`config.mk`:
```
export PLATFORM = ihp-sg13g2
export DESIGN_NAME = lector_display_multiplexado
export DESIGN_NICKNAME = d
export VERILOG_FILES = /design/src/rtl/lector_display_pkg.sv /design/src/rtl/segmentos_a_bcd.sv /design/src/rtl/lector_display_multiplexado.sv
export SDC_FILE = /design/constraint.sdc
export NUM_CORES = 1
export LEC_CHECK = 0
export BUFFER_PORTS_ARGS = -buffer_cell sg13g2_buf_2
export CORE_UTILIZATION = 62
export DETAILED_ROUTE_END_ITERATION = 7
export PLACE_DENSITY_LB_ADDON = 0.1
export REMOVE_ABC_BUFFERS = 1
export SLEW_MARGIN = 20
export SYNTH_ARGS = -nofsm -noshare
export SYNTH_HDL_FRONTEND = slang
export SYNTH_SLANG_ARGS = --single-unit
```
`constraint.sdc`:
```
create_clock -name clk -period 4 [get_ports clk]
set_clock_uncertainty 0.05 [all_clocks]
set_input_delay 0.6 -clock clk [delete_from_list [all_inputs] [get_ports clk]]
set_output_delay 0.6 -clock clk [all_outputs]
set_load 0.03 [all_outputs]
```
`src/rtl/lector_display_pkg.sv`:
```
// Shared constants for the multiplexed 7-segment display reader: segment patterns
// (bit6=a .. bit0=g), capture codes and the one-hot anode check.
package lector_display_pkg;

   localparam logic [6:0] SEG_0      = 7'b1111110;
   localparam logic [6:0] SEG_1      = 7'b0110000;
   localparam logic [6:0] SEG_2      = 7'b1101101;
   localparam logic [6:0] SEG_3      = 7'b1111001;
   localparam logic [6:0] SEG_4      = 7'b0110011;
   localparam logic [6:0] SEG_5      = 7'b1011011;
   localparam logic [6:0] SEG_6      = 7'b1011111;
   localparam logic [6:0] SEG_7      = 7'b1110000;
   localparam logic [6:0] SEG_8      = 7'b1111111;
   localparam logic [6:0] SEG_9      = 7'b1111011;
   localparam logic [6:0] SEG_BLANCO = 7'b0000000;

   localparam logic [3:0] COD_BLANCO   = 4'hF;
   localparam logic [3:0] COD_INVALIDO = 4'hE;

   // Anode vectors narrower than 8 bits are zero-extended by the caller.
   function automatic logic onehot_ok(input logic [7:0] v);
      return (v != 8'd0) && ((v & (v - 8'd1)) == 8'd0);
   endfunction

endpackage

```
`src/rtl/segmentos_a_bcd.sv`:
```
// Combinational 7-segment pattern decoder: digit patterns map to 0..9, blank to 4'hF,
// anything else to 4'hE with o_legal low.
module segmentos_a_bcd
   import lector_display_pkg::*;
(
   input  logic [6:0] i_segmento,
   output logic [3:0] o_codigo,
   output logic       o_legal
);

   always_comb begin
      o_codigo = COD_INVALIDO;
      o_legal  = 1'b1;
      case (i_segmento)
         SEG_0:      o_codigo = 4'h0;
         SEG_1:      o_codigo = 4'h1;
         SEG_2:      o_codigo = 4'h2;
         SEG_3:      o_codigo = 4'h3;
         SEG_4:      o_codigo = 4'h4;
         SEG_5:      o_codigo = 4'h5;
         SEG_6:      o_codigo = 4'h6;
         SEG_7:      o_codigo = 4'h7;
         SEG_8:      o_codigo = 4'h8;
         SEG_9:      o_codigo = 4'h9;
         SEG_BLANCO: o_codigo = COD_BLANCO;
         default:    o_legal  = 1'b0;
      endcase
   end

endmodule

```
`src/rtl/lector_display_multiplexado.sv`:
```
// Samples a multiplexed 7-segment bus, waits for each anode/pattern pair to be stable,
// and publishes a full frame of BCD codes. Optional decimal point: define PUNTO_DECIMAL_EN.
module lector_display_multiplexado
   import lector_display_pkg::*;
#(
   parameter int N_DIGITOS       = 4,
   parameter int ESTABLE_CICLOS  = 3,
   parameter bit SEG_ACTIVO_BAJO = 1'b0
)
(
   input  logic                     clk,
   input  logic                     rst_n,
   input  logic [N_DIGITOS-1:0]     anodo,
   input  logic [6:0]               segmento,
   output logic [4*N_DIGITOS-1:0]   digitos,
   output logic                     digitos_valido,
   output logic                     error_patron,
   output logic                     error_anodo
`ifdef PUNTO_DECIMAL_EN
   ,
   input  logic                     segmento_dp,
   output logic [N_DIGITOS-1:0]     puntos
`endif
);

   localparam int CNT_W = $clog2(ESTABLE_CICLOS + 1);
   localparam logic [CNT_W-1:0] CNT_MAX = CNT_W'(ESTABLE_CICLOS);
`ifdef PUNTO_DECIMAL_EN
   localparam int MUESTRA_W = N_DIGITOS + 8;
`else
   localparam int MUESTRA_W = N_DIGITOS + 7;
`endif

   logic [N_DIGITOS-1:0]   w_anodo;
   logic [6:0]             w_seg;
   logic [MUESTRA_W-1:0]   w_muestra;
   logic [3:0]             w_codigo;
   logic                   w_legal;
   logic                   w_onehot;
   logic                   w_multi;
   logic                   w_igual;
   logic [CNT_W-1:0]       w_cnt_next;
   logic                   w_alcanza;
   logic                   w_captura;
   logic [N_DIGITOS-1:0]   w_mascara_nueva;
   logic                   w_fin;
   logic [4*N_DIGITOS-1:0] w_slots_next;

   logic [MUESTRA_W-1:0]   r_muestra;
   logic [CNT_W-1:0]       r_cnt;
   logic [N_DIGITOS-1:0]   r_mascara;
   logic [4*N_DIGITOS-1:0] r_slots;
   logic [4*N_DIGITOS-1:0] r_digitos;
   logic                   r_valido;
   logic                   r_err_patron;
   logic                   r_err_anodo;

   assign w_anodo = SEG_ACTIVO_BAJO ? ~anodo : anodo;
   assign w_seg   = SEG_ACTIVO_BAJO ? ~segmento : segmento;

`ifdef PUNTO_DECIMAL_EN
   logic                 w_dp;
   logic [N_DIGITOS-1:0] w_puntos_next;
   logic [N_DIGITOS-1:0] r_puntos_buf;
   logic [N_DIGITOS-1:0] r_puntos;

   assign w_dp      = SEG_ACTIVO_BAJO ? ~segmento_dp : segmento_dp;
   assign w_muestra = {w_anodo, w_seg, w_dp};
`else
   assign w_muestra = {w_anodo, w_seg};
`endif

   segmentos_a_bcd u_decod (
      .i_segmento (w_seg),
      .o_codigo   (w_codigo),
      .o_legal    (w_legal)
   );

   assign w_onehot = onehot_ok(8'(w_anodo));
   assign w_multi  = (w_anodo != '0) && !w_onehot;
   assign w_igual  = (w_muestra == r_muestra);

   // Gaps and multi-anode samples reset the count; a saturated count never re-triggers.
   always_comb begin
      w_cnt_next = r_cnt;
      if (!w_onehot)
         w_cnt_next = '0;
      else if (!w_igual)
         w_cnt_next = CNT_W'(1);
      else if (r_cnt != CNT_MAX)
         w_cnt_next = r_cnt + CNT_W'(1);
      w_alcanza = w_onehot && (w_cnt_next == CNT_MAX) && !(w_igual && (r_cnt == CNT_MAX));
   end

   assign w_captura       = w_alcanza && ((r_mascara & w_anodo) == '0);
   assign w_mascara_nueva = w_captura ? (r_mascara | w_anodo) : r_mascara;
   assign w_fin           = w_captura && (w_mascara_nueva == '1);

   always_comb begin
      w_slots_next = r_slots;
      for (int i = 0; i < N_DIGITOS; i++)
         if (w_captura && w_anodo[i])
            w_slots_next[4*i +: 4] = w_codigo;
   end

`ifdef PUNTO_DECIMAL_EN
   always_comb begin
      w_puntos_next = r_puntos_buf;
      for (int i = 0; i < N_DIGITOS; i++)
         if (w_captura && w_anodo[i])
            w_puntos_next[i] = w_dp;
   end

   always_ff @(posedge clk) begin
      if (!rst_n) begin
         r_puntos_buf <= '0;
         r_puntos     <= '0;
      end else begin
         r_puntos_buf <= w_puntos_next;
         if (w_fin)
            r_puntos <= w_puntos_next;
      end
   end

   assign puntos = r_puntos;
`endif

   always_ff @(posedge clk) begin
      if (!rst_n) begin
         r_muestra    <= '0;
         r_cnt        <= '0;
         r_mascara    <= '0;
         r_slots      <= '1;
         r_digitos    <= '1;
         r_valido     <= 1'b0;
         r_err_patron <= 1'b0;
         r_err_anodo  <= 1'b0;
      end else begin
         r_muestra    <= w_muestra;
         r_cnt        <= w_cnt_next;
         r_slots      <= w_slots_next;
         r_mascara    <= w_fin ? '0 : w_mascara_nueva;
         r_valido     <= w_fin;
         r_err_patron <= w_captura && !w_legal;
         r_err_anodo  <= w_multi;
         if (w_fin)
            r_digitos <= w_slots_next;
      end
   end

   assign digitos        = r_digitos;
   assign digitos_valido = r_valido;
   assign error_patron   = r_err_patron;
   assign error_anodo    = r_err_anodo;

endmodule

```
# Yosys cells after proc, flatten, opt, wreduce, memory -nomap -nowiden
# Cells that the tools add are included.
[word_totals]
register_bits = 52
inputBits = 13
wordCells = 60
[op_classes]
n_addsub = 2
eq_ne = 15
mux = 10
bitwise = 4
n_reduce_logical = 21
[ops]
columns = ["cell", "n"]
rows = [
  ["equality test 7 bit, second input constant", 8],
  ["one-hot mux 4 bit (11 select lines)", 1],
  ["two-way mux 4 bit", 5],
  ["equality test 7 x 6 -> 1 bit, second input constant", 2],
  ["logical AND 1 bit", 12],
  ["equality test 11 bit", 1],
  ["OR reduction 11 bit", 1],
  ["AND 4 x 8 -> 8 bit", 1],
  ["zero test 8 bit", 1],
  ["zero test 7 bit", 1],
  ["two-way mux 2 bit", 3],
  ["subtractor 4 x 1 -> 5 bit, second input constant", 1],
  ["AND 4 bit", 1],
  ["equality test 2 bit, second input constant", 2],
  ["equality test 4 bit, second input constant", 1],
  ["zero test 4 bit", 1],
  ["bitwise OR 4 bit", 1],
  ["nonzero test 4 bit", 1],
  ["zero test 1 bit", 3],
  ["adder 2 x 1 -> 2 bit, second input constant", 1],
  ["!= test 2 bit, second input constant", 1],
  ["OR reduction 2 bit", 1],
  ["two-way mux 1 bit", 1],
  ["inverter 1 bit", 1],
]

# Longest topological paths before layout
# Gate-level depths: netlist of the first run.
[depth]
ltp_word = 13
ltp_mapped = 9
depth_no_buf = 6

# Hierarchy
# From an unflattened synthesis of the first run, not the netlist that was laid out.
[hier_totals]
hier_cells = 309
area_unflattened_um2 = 5195.9
[modules_own_cells]
columns = ["mod", "instances", "cells_per_inst", "area_per_inst_um2", "seq_area_each_um2"]
rows = [
  ["lector_display_multiplexado", 1, 264, 4749.6, 2547.4],
  ["segmentos_a_bcd", 1, 45, 446.3, 0.0],
]

# Least setup slack after synthesis of the first run
# No wires, ideal clock.
[synth_path]
path_type = "input port to flip-flop"
start = "in segmento[5]"
end = "reg r_digitos[3] (netlist: digitos[3])"
setup_ns = 0.127
arrival_ns = 1.696
required_ns = 3.823
setup_slack_ns = 2.127
stages = 8
n_path_buf = 2
cell_sequence = "buf_8 > xor2_1 > nor4_2 > nand4_1 > buf_4 > nor4_2 > mux2_2 > a22oi_1"
[synth_between]
elab_chain_len = 10
elab_cells_between_ends = 26
cone_classes = "eq/ne: 13; mux: 5; reduce/logical: 8"
[synth_lines]
columns = ["item", "line", "rtl"]
rows = [
  ["start, declared", "lector_display_multiplexado.sv:14", "input logic [6:0] segmento,"],
  ["equality test 11 bit", "lector_display_multiplexado.sv:81", "assign w_igual = (w_muestra == r_muestra);"],
  ["two-way mux 2 bit", "lector_display_multiplexado.sv:88", "else if (!w_igual)"],
  ["two-way mux 2 bit", "lector_display_multiplexado.sv:86", "if (!w_onehot)"],
  ["equality test 2 bit", "lector_display_multiplexado.sv:92", "w_alcanza = w_onehot && (w_cnt_next == CNT_MAX) && !(w_igual && (r_cnt == CNT_MAX));"],
  ["logical AND 1 bit (2 in series)", "lector_display_multiplexado.sv:92", ""],
  ["logical AND 1 bit", "lector_display_multiplexado.sv:95", "assign w_captura = w_alcanza && ((r_mascara & w_anodo) == '0);"],
  ["two-way mux 4 bit", "lector_display_multiplexado.sv:96", "assign w_mascara_nueva = w_captura ? (r_mascara | w_anodo) : r_mascara;"],
  ["equality test 4 bit", "lector_display_multiplexado.sv:97", "assign w_fin = w_captura && (w_mascara_nueva == '1);"],
  ["logical AND 1 bit", "lector_display_multiplexado.sv:97", ""],
  ["end signal, assigned", "lector_display_multiplexado.sv:147", "r_digitos <= w_slots_next;"],
  ["end, declared", "lector_display_multiplexado.sv:53", "logic [4*N_DIGITOS-1:0] r_digitos;"],
]
# Several ways; a longest one is shown, not always the timed one.
# A chain may end at the register's enable or synchronous reset.

# Worst setup path after layout of the first run
[layout_path]
start = "in anodo[3]"
end = "reg r_digitos[4] (netlist: digitos[4])"
[layout_between]
elab_chain_len = 12
elab_cells_between_ends = 22
cone_classes = "add/sub: 1; eq/ne: 3; mux: 4; bitwise: 3; reduce/logical: 11"
[layout_lines]
columns = ["item", "line", "rtl"]
rows = [
  ["start, declared", "lector_display_multiplexado.sv:13", "input logic [N_DIGITOS-1:0] anodo,"],
  ["subtractor 4 x 1 -> 5 bit", "lector_display_pkg.sv:22", "return (v != 8'd0) && ((v & (v - 8'd1)) == 8'd0);"],
  ["AND 4 x 8 -> 8 bit", "lector_display_pkg.sv:22", ""],
  ["zero test 8 bit", "lector_display_pkg.sv:22", ""],
  ["logical AND 1 bit", "lector_display_pkg.sv:22", ""],
  ["two-way mux 2 bit", "lector_display_multiplexado.sv:86", ""],
  ["equality test 2 bit", "lector_display_multiplexado.sv:92", ""],
  ["logical AND 1 bit (2 in series)", "lector_display_multiplexado.sv:92", ""],
  ["logical AND 1 bit", "lector_display_multiplexado.sv:95", ""],
  ["two-way mux 4 bit", "lector_display_multiplexado.sv:96", ""],
  ["equality test 4 bit", "lector_display_multiplexado.sv:97", ""],
  ["logical AND 1 bit", "lector_display_multiplexado.sv:97", ""],
]
# Several ways; a longest one is shown, not always the timed one.

==> out/qor.txt, run 1 <==
DRC Markers -> 0
Syn_area_per_cell -> 18.20 um^2
FF+latch area -> 2547 um^2
Non-filler instance count after layout -> 356
Worst vdd ir -> 2.698 mV
Antenna viol nets, final -> 0
Num ports -> 32
Drt first-iter violations -> 154
Worst hold path class -> flop to flop
YS warnings -> 1
P_leak -> 137.7 nW
Pre-CTS setup slack -> 1.602 ns
CTS Buf Count -> 9
ANT cells -> 0
Area of the multi-input gates -> 1756 um^2
DRT Pass-1 Iters -> 4
Vias/cell -> 5.360
Vias -> 1,908
Maximum root-to-sink buffer count -> 2
Initial antenna violation count -> 0
Chip width -> 122.5 um
Placed cell areas -> 5280 um^2
Worst slew margin -> 81.57%
Post-Synthesis Cells -> 261
Routed length per instance -> 21.42 um
Largest net degree at the start of global routing -> 9
Top cells by area, synth -> dfrbpq_1, mux2_1, inv_1, a22oi_1, xor2_1
PortBufs -> 31
Initial Util -> 65.75%
Total grt overflow -> 0
Number of max-cap violations -> 0
Post_cts resized -> 0
Netlist cell types -> 33
Global-route wire length before repair -> 12,360 um
Tapcells -> 0
Outcome -> finished clean
Pwr dens -> 167.5 nW/um^2
CTS root buf -> buf_4
Final Util -> 75.19%
Post-synthesis register bit count -> 52
Worst-Skew Late Latency -> 0.23 ns
Buffer count from post-CTS setup fixing -> 0
Setup_tns -> 0 ns
RSZ-0062 raised after global routing -> false
RR Startpoint -> r_muestra[5]$_SDFF_PN0_
Final Hold Viols -> 0
Yosys top cell by area -> dfrbpq_1
Crit path max fanout -> 8
Tmin final -> 2.188 ns
CTS HTree Levels -> 3
Finished Cell Area -> 5432 um^2
Slew Limit Fails -> 0
Crit path kind -> input pin to flop
Share of cells above drive strength 1 -> 15.17%
Hpwl dp -> 5991 um
Placed Cells -> 343
Dominant synthesized flop cell -> dfrbpq_1
Core ar. -> 7225 um^2
Nets -> 367
Crit. End Element -> flop
Pins over their fanout limit -> 0
Worst EP required -> 4.04 ns
Vias in the first global route -> 2,015
Layout area overhead -> 14.36%
Commonest cells after routing, fill and taps aside -> dfrbpq_1, tiehi, inv_1
Tot GR Track Use -> 7.257%
Hold Crit Start -> digitos[2]$_SDFFE_PN1P_
Period utilization -> 54.70%
Cell area after synthesis -> 4750 um^2
CTS tree -> built
Die Area -> 15,010 um^2
Worst Setup Start Kind -> input pin
Rows -> 22
Post-synthesis sequential area ratio -> 53.64%
Worst-path clk slew -> 0.04 ns
Post-synth top area share -> 53.64%
Routed wire length -> 7626 um
Die Ht -> 122.5 um
Final setup fails -> 0
Critical Path Start -> anodo[3]
Fmax achieved -> 457.0 MHz
Worst slew pin tran -> 0.4622 ns
Final RePlAce weighted congestion -> 0.4616
Cts hold-fix bufs -> 0
Setup WS post-layout -> 1.812 ns
WP data arrival -> 2.23 ns
Clk sinks -> 52
Fillers -> 329
-- final cells by class --
class / count / share of cell area (%)
tie cells: 52 / 6.947
inverters: 37 / 3.707
flip-flops and latches: 52 / 46.89
repair buffers: 47 / 7.315
clock inverters: 4 / 0.4008
multi-input cells: 155 / 32.33
clock buffers: 9 / 2.405
-- synth_stat cells, types with 2 or more instances --
library cell / n
nor4_2: 5
mux2_2: 4
nand4_1: 4
nor2b_1: 11
nor4_1: 3
o21ai_1: 7
nand3_1: 5
a22oi_1: 18
buf_8: 6
xnor2_1: 2
nand2b_1: 2
nor2_1: 13
nor3_1: 3
dfrbpq_1: 52
nand3b_1: 2
a21o_1: 2
buf_4: 3
nor3_2: 2
nand2_1: 21
a21oi_1: 4
inv_1: 37
mux2_1: 15
xor2_1: 11
and2_1: 15
buf_1: 6
-- worst max-delay path: stages --
cell and delay (ns):
buf_2 0.07, buf_1 0.15, a22oi_1 0.10, and4_2 0.20, nand4_1 0.30, nor4_2 0.46
mux2_1 0.27, a22oi_1 0.08
-- final timing paths --
kind	to	slack, ns	cells after the start
setup reg to reg	digitos[4]$_SDFFE_PN1P_	2.15	6
hold reg to reg	digitos[2]$_SDFFE_PN1P_	0.24	2
hold / removal	digitos[2]$_SDFFE_PN1P_	0.24	2
setup / recovery	digitos[4]$_SDFFE_PN1P_	1.81	8
-- routing by layer --
layer / track usage (%) / wire, um / vias to the layer above / share of wire (%)
Metal3: 11.05 / 3278 / 50 / 43
Metal2: 18.98 / 4014 / 823 / 53
Metal5: 0 / 10 / - / 0.13
Metal1: - / - / 1033 / -
Metal4: 0 / 323 / 2 / 4.2
-- registers in the layout, indices dropped and copies added (netlist names) --
name and cells:
error_patron 1, r_cnt 2, r_muestra 11, r_slots 16, digitos_valido 1, digitos 16, r_mascara 4, error_anodo 1
-- report_power, final --
group	internal (mW)	switching, mW
clock network	0.0860	0.107
registers	0.661	0.00174
logic	0.0199	0.0342
-- kinds of logic (layout without fill, tap and decap cells) --
group                  after synthesis  after routing  synth area share (%)
XOR/XNOR                            13             13                 3.973
AO/OA/AOI/OAI                       31             31                 6.748
buffers and inverters               53             97                 9.245
multiplexers                        19             19                 7.411
other                                1             52                0.1528
AND/OR/NAND/NOR                     92             92                 18.83
flip-flops                          52             52                 53.64
-- per-stage QoR --
step           hold slack, ns  total power, mW
6_report               0.2375           0.9100
5_1_grt                0.2537           0.9396
4_1_cts                0.2418           0.9147
3_5_place_dp           0.2288           0.7234
3_3_place_gp           0.2235           0.7224
2_1_floorplan          0.2356           0.7003
(Power assumes the default switching activity.)
==> run 2: changes to the inputs <==
- CORE_UTILIZATION: 62 -> 52
- clock period: 4 -> 2 ns (I/O delays scaled with it)
==> run 2 against run 1 <==
- count of clock-buffer cells in the layout unchanged
- core utilization decreased by 12 points
- setup slack got worse by 1.4 ns
- worst hold slack got worse by 0.059 ns
- global-route usage decreased by 0.84 points
- largest power group unchanged
- die area increased by 14%
- sequential power increased by 99%
- power increased by 100%
- cell count increased by 1.1%
- flip-flop and latch count unchanged
- critical path type unchanged
==> out/qor.txt, run 2 (same netlist as run 1, synthesis figures left out) <==
Outcome -> finished clean
Grt Metal4 use -> 0%
Die Ht -> 130.6 um
RSZ-0062 raised after global routing -> false
Crit path max fanout -> 7
Worst-Skew Late Latency -> 0.23 ns
Length in cells of the worst reg-to-reg path -> 7
Antenna viol nets, final -> 0
Layout area overhead -> 15.01%
Tmin final -> 1.604 ns
Worst EP required -> 2.06 ns
Worst slew pin tran -> 0.3536 ns
Hpwl dp -> 5818 um
ANT cells -> 0
Metal2 Track Usage GR -> 16.33%
Setup WS post-layout -> 0.3959 ns
Total grt overflow -> 0
Tot GR Track Use -> 6.414%
Nets -> 371
CTS root buf -> buf_4
DRC Markers -> 0
Initial Util -> 55.09%
Vias/cell -> 5.161
Initial antenna violation count -> 0
Setup_tns -> 0 ns
Commonest cells after routing, fill and taps aside -> dfrbpq_1, tiehi, inv_1
CTS tree -> built
WP data arrival -> 1.66 ns
Routed length per instance -> 21.13 um
Pins over their fanout limit -> 0
Number of max-cap violations -> 0
Die Area -> 17,050 um^2
R2r endpoint -> digitos[3]$_SDFFE_PN1P_
Pwr dens -> 334.9 nW/um^2
Clk sinks -> 52
Register-to-register path setup slack -> 0.40 ns
RR Startpoint -> r_muestra[7]$_SDFF_PN0_
Tapcells -> 0
Worst vdd ir -> 2.868 mV
Cts hold-fix bufs -> 0
Routed wire length -> 7606 um
Vias -> 1,858
Crit path kind -> input pin to flop
GR Metal3 Demand/Resource -> 10.11%
Period utilization -> 80.20%
CTS Buf Count -> 9
Worst Setup Start Kind -> input pin
Chip width -> 130.6 um
Num ports -> 32
Rows -> 24
PortBufs -> 31
Crit. End Element -> flop
Drt first-iter violations -> 70
P_leak -> 221.3 nW
Worst slew margin -> 85.90%
Vias in the first global route -> 1,913
Final RePlAce weighted congestion -> 0.4596
Share of cells above drive strength 1 -> 15.28%
Global-route wire length before repair -> 12,090 um
CTS HTree Levels -> 3
Largest net degree at the start of global routing -> 9
Layer with the highest usage -> Metal2
Final Hold Viols -> 0
DRT Pass-1 Iters -> 4
Worst-path clk slew -> 0.05 ns
Maximum root-to-sink buffer count -> 2
Buffer count from post-CTS setup fixing -> 0
Post_cts resized -> 0
Fmax achieved -> 623.4 MHz
Slew Limit Fails -> 0
Critical Path Start -> anodo[2]
Core ar. -> 8622 um^2
Final setup fails -> 0
Hold path cells -> 2
Crit path to -> digitos[3]$_SDFFE_PN1P_
Worst hold path class -> input pin to flop
Pre-CTS setup slack -> 0.1413 ns
==> run 2: area by class of cell <==
| type | instances | area, um^2 |
|---|---|---|
| flip-flops and latches | 52 | 2547 |
| clock inverters | 4 | 21.77 |
| fillers | 459 | 3159 |
| multi-input cells | 155 | 1756 |
| clock buffers | 9 | 130.6 |
| inverters | 37 | 201.4 |
| tie cells | 52 | 377.4 |
| repair buffers | 51 | 428.2 |
==> run 2: metal layers <==
| layer | routed length, um | share of wire (%) | up-vias |
|---|---|---|---|
| Metal2 | 4141 | 54 | 806 |
| Metal4 | 34 | 0.45 | 0 |
| Metal1 | - | - | 1044 |
| Metal3 | 3431 | 45 | 8 |
| Metal5 | 0 | 0 | - |
==> run 2: critical path: stages <==
cell and delay [ns]:
buf_2 0.07, buf_1 0.13, nand2_1 0.05, and4_2 0.19, nand4_1 0.09, buf_1 0.15, nor4_2 0.33, mux2_2 0.26
a22oi_1 0.08
==> run 2: where the power goes <==
part           internal, mW  switching (mW)
sequential             1.32         0.00323
clock                 0.172           0.226
combinational        0.0402          0.0670
total                  1.53           0.296
==> run 2: per-stage QoR <==
step / hold slack [ns] / cell area, um^2 / utilization [%] / std cells / power (mW)
floorplan: 0.2356 / 4883 / - / 296 / 1.401
global placement: 0.2269 / 5311 / 61.60 / 347 / 1.446
detailed placement: 0.2287 / 5311 / 61.60 / 347 / 1.447
CTS: 0.1704 / 5463 / 63.36 / 360 / 1.844
global route: 0.1533 / 5463 / 63.36 / 360 / 1.897
finish: 0.1780 / 5463 / 63.36 / 360 / 1.830
==> run 2: how the worst min path moves through the flow <==
stage	slack (ns)	end	start
6_report	0.18	r_muestra[7]$_SDFF_PN0_	anodo[0]
4_1_cts	0.17	r_muestra[7]$_SDFF_PN0_	anodo[0]
2_1_floorplan	0.24	r_cnt[1]$_SDFF_PN0_	r_cnt[1]$_SDFF_PN0_
5_1_grt	0.15	r_muestra[7]$_SDFF_PN0_	anodo[0]
3_5_place_dp	0.23	digitos[5]$_SDFFE_PN1P_	digitos[5]$_SDFFE_PN1P_
3_3_place_gp	0.23	digitos[6]$_SDFFE_PN1P_	digitos[6]$_SDFFE_PN1P_
==> run 3: changes to the inputs <==
- ABC_AREA: not set -> 1
- CORE_UTILIZATION: 52 -> 58
- clock period: 2 -> 1.53 ns (I/O delays scaled with it)
==> run 3 against run 2 <==
- cell count is 31% higher
- synthesized cell count grew 19%
- non-clock buffer count increased by 60
- global-route usage increased by 1.4 points
- wire length rose by 9.1%
- the run now ends with setup timing unresolved
- critical path type is now flop to flop
- die area is 7.7% lower
- setup slack worse by 0.50 ns
- first-iteration DRC count grew 91%
- highest routed layer unchanged
- core utilization grew 15 points
- clock power rose by 29%
- power rose by 30%
- via count up 25%
==> out/qor.txt, run 3 <==
Outcome -> finished, violations left
ANT cells -> 0
Commonest non-fill, non-tap cell in the layout -> nand2_1
Global-route wire length before repair -> 13,790 um
Pins over their fanout limit -> 0
RR Startpoint -> r_muestra[9]$_SDFF_PN0_
Cts hold-fix bufs -> 0
Metal4 wire len -> 199 um
YS warnings -> 1
CTS tree -> built
Layer with the highest usage -> Metal2
Die Area -> 15,730 um^2
DRT Pass-1 Iters -> 4
Top-count cell post-synth -> nand2_1
Total grt overflow -> 0
GR Metal3 Demand/Resource -> 11.64%
Antenna viol nets, final -> 0
Initial antenna violation count -> 0
Worst-Skew Late Latency -> 0.23 ns
Tot GR Track Use -> 7.776%
Fmax achieved -> 611.4 MHz
Layout area overhead -> 28.88%
R2r endpoint -> digitos[5]$_SDFFE_PN1P_
Metal2 Track Usage GR -> 20.60%
Post-synth top area share -> 53.71%
Maximum root-to-sink buffer count -> 2
CTS root buf -> buf_4
Worst slew pin tran -> 0.2459 ns
Crit path to -> digitos[5]$_SDFFE_PN1P_
Largest net degree at the start of global routing -> 9
Grt Metal4 use -> 0%
Vias in the first global route -> 2,357
P_leak -> 137.8 nW
Length in cells of the worst reg-to-reg path -> 13
WP data arrival -> 1.69 ns
Initial Util -> 60.78%
Chip width -> 125.4 um
Crit. End Element -> flop
Worst EP required -> 1.58 ns
Routed wire length -> 8301 um
Finished Cell Area -> 6113 um^2
Crit path max fanout -> 6
Share of cells above drive strength 1 -> 14.41%
Routed length per instance -> 17.59 um
PortBufs -> 31
Worst-path clk slew -> 0.04 ns
Post-Synthesis Cells -> 310
Setup WS post-layout -> -0.1055 ns
Drt first-iter violations -> 134
Pwr dens -> 389.5 nW/um^2
Period utilization -> 106.9%
Fillers -> 362
Worst slew margin -> 90.19%
Slew Limit Fails -> 0
Critical Path Start -> r_muestra[9]$_SDFF_PN0_
Nets -> 483
Top cells by area, synth -> dfrbpq_1, nand2_1, nand3_1, inv_1, nand2b_1
Worst Setup Start Kind -> flop
Clk sinks -> 52
Core ar. -> 7804 um^2
Setup_tns -> -1.684 ns
Netlist cell types -> 26
Failing checks -> setup timing
Rows -> 23
CTS Buf Count -> 9
Post-synth top cells -> nand2_1, dfrbpq_1, nand3_1
Placed cell areas -> 5792 um^2
Commonest cells after routing, fill and taps aside -> nand2_1, buf_1, dfrbpq_1, tiehi, nand3_1
Tmin final -> 1.635 ns
Cell area after synthesis -> 4743 um^2
Register-to-register path setup slack -> -0.11 ns
Number of max-cap violations -> 0
Syn_area_per_cell -> 15.30 um^2
Worst vdd ir -> 3.583 mV
Yosys top cell by area -> dfrbpq_1
Final setup fails -> 21
Post-synthesis register bit count -> 52
DRC Markers -> 0
Crit path kind -> flop to flop
Hold path cells -> 3
Die Ht -> 125.4 um
Hpwl dp -> 6324 um
RSZ-0062 raised after global routing -> true
CTS HTree Levels -> 3
Final Util -> 78.33%
Vias -> 2,319
Final RePlAce weighted congestion -> 0.4880
Wire length on Metal3 -> 3437 um
Final Hold Viols -> 0
Num ports -> 32
Tapcells -> 0
Vias/cell -> 4.913
Wl on Metal2 -> 4664 um
Dominant synthesized flop cell -> dfrbpq_1
Post-synthesis sequential area ratio -> 53.71%
Worst hold path class -> input pin to flop
## run 3: changes by cell type in the layout (fill, tap and decap cells not counted), moves of 10 or more
cell,delta
nand3_1,+46
buf_1,+48
and2_1,-13
mux2_1,-15
xor2_1,-10
nand2_1,+49
a22oi_1,-18
nand2b_1,+16
## run 3: area by class of cell
type | instances | area [um^2] | area share (%)
Clock buffer | 9 | 130.6 | 2.137
Clock inverter | 4 | 21.77 | 0.3562
Inverter | 31 | 174.2 | 2.850
Multi-Input combinational cell | 213 | 1892 | 30.96
Sequential cell | 52 | 2547 | 41.67
Tie cell | 52 | 377.4 | 6.174
Timing Repair Buffer | 111 | 968.9 | 15.85
## run 3: cell families (layout without fill, tap and decap cells)
group / after synthesis / in the layout / share of synthesized area [%]
and+or+nand+nor: 184 / 184 / 32.21
DFF: 52 / 52 / 53.71
buffers and inverters: 44 / 155 / 7.001
AOI/OAI and AO/OA: 18 / 18 / 3.558
xor gates and xnor gates: 11 / 11 / 3.366
other: 1 / 52 / 0.1530
## run 3: metal layers
metal	vias to the layer above	part of all wire, %
Metal1	1299	-
Metal2	969	56
Metal3	51	41
Metal4	0	2.4
Metal5	-	0
## run 3: worst min path at each step
stage	from	to	slack, ns
2_1_floorplan	r_slots[11]$_SDFF_PN1_	r_slots[11]$_SDFF_PN1_	0.24
6_report	anodo[1]	r_muestra[8]$_SDFF_PN0_	0.13
5_1_grt	anodo[1]	r_muestra[8]$_SDFF_PN0_	0.12
3_3_place_gp	digitos[8]$_SDFFE_PN1P_	digitos[8]$_SDFFE_PN1P_	0.24
3_5_place_dp	digitos[10]$_SDFFE_PN1P_	digitos[10]$_SDFFE_PN1P_	0.25
4_1_cts	anodo[1]	r_muestra[8]$_SDFF_PN0_	0.12
## run 3: where the power goes
part,switching [mW],internal [mW]
Combinational,0.0867,0.0512
Clock,0.287,0.225
Sequential,0.00402,1.73
Total,0.378,2.00
## run 3: timing repair
action / CTS / global route
gates cloned: 0 / 0
gates resized for setup: 9 / 8
hold endpoints to repair: 0 / 0
endpoints found under the setup margin: 22 / 35
pin swaps: 6 / 7
setup buffers: 10 / 5
## run 3: per-stage QoR
step	hold slack, ns	std cells	worst slack (ns)	power, mW
global route	0.1167	472	-0.2251	2.467
finish	0.1301	472	-0.1055	2.381
CTS	0.1151	469	-0.07635	2.394
global placement	0.2449	449	-0.1895	1.881
detailed placement	0.2505	449	-0.2744	1.884
floorplan	0.2368	348	-0.3684	1.816
## run 3: worst max-delay path, cell delays in order, from the launching register on
cell	delay [ns]
dfrbpq_1	0.18
xnor2_1	0.09
nand2_1	0.07
nor2_1	0.08
nand3_1	0.13
nor3_2	0.14
nand3_1	0.14
nand2_1	0.09
nand2_2	0.07
nor2b_2	0.11
nand2_2	0.13
buf_4	0.13
nand2_1	0.04
nand3_1	0.07
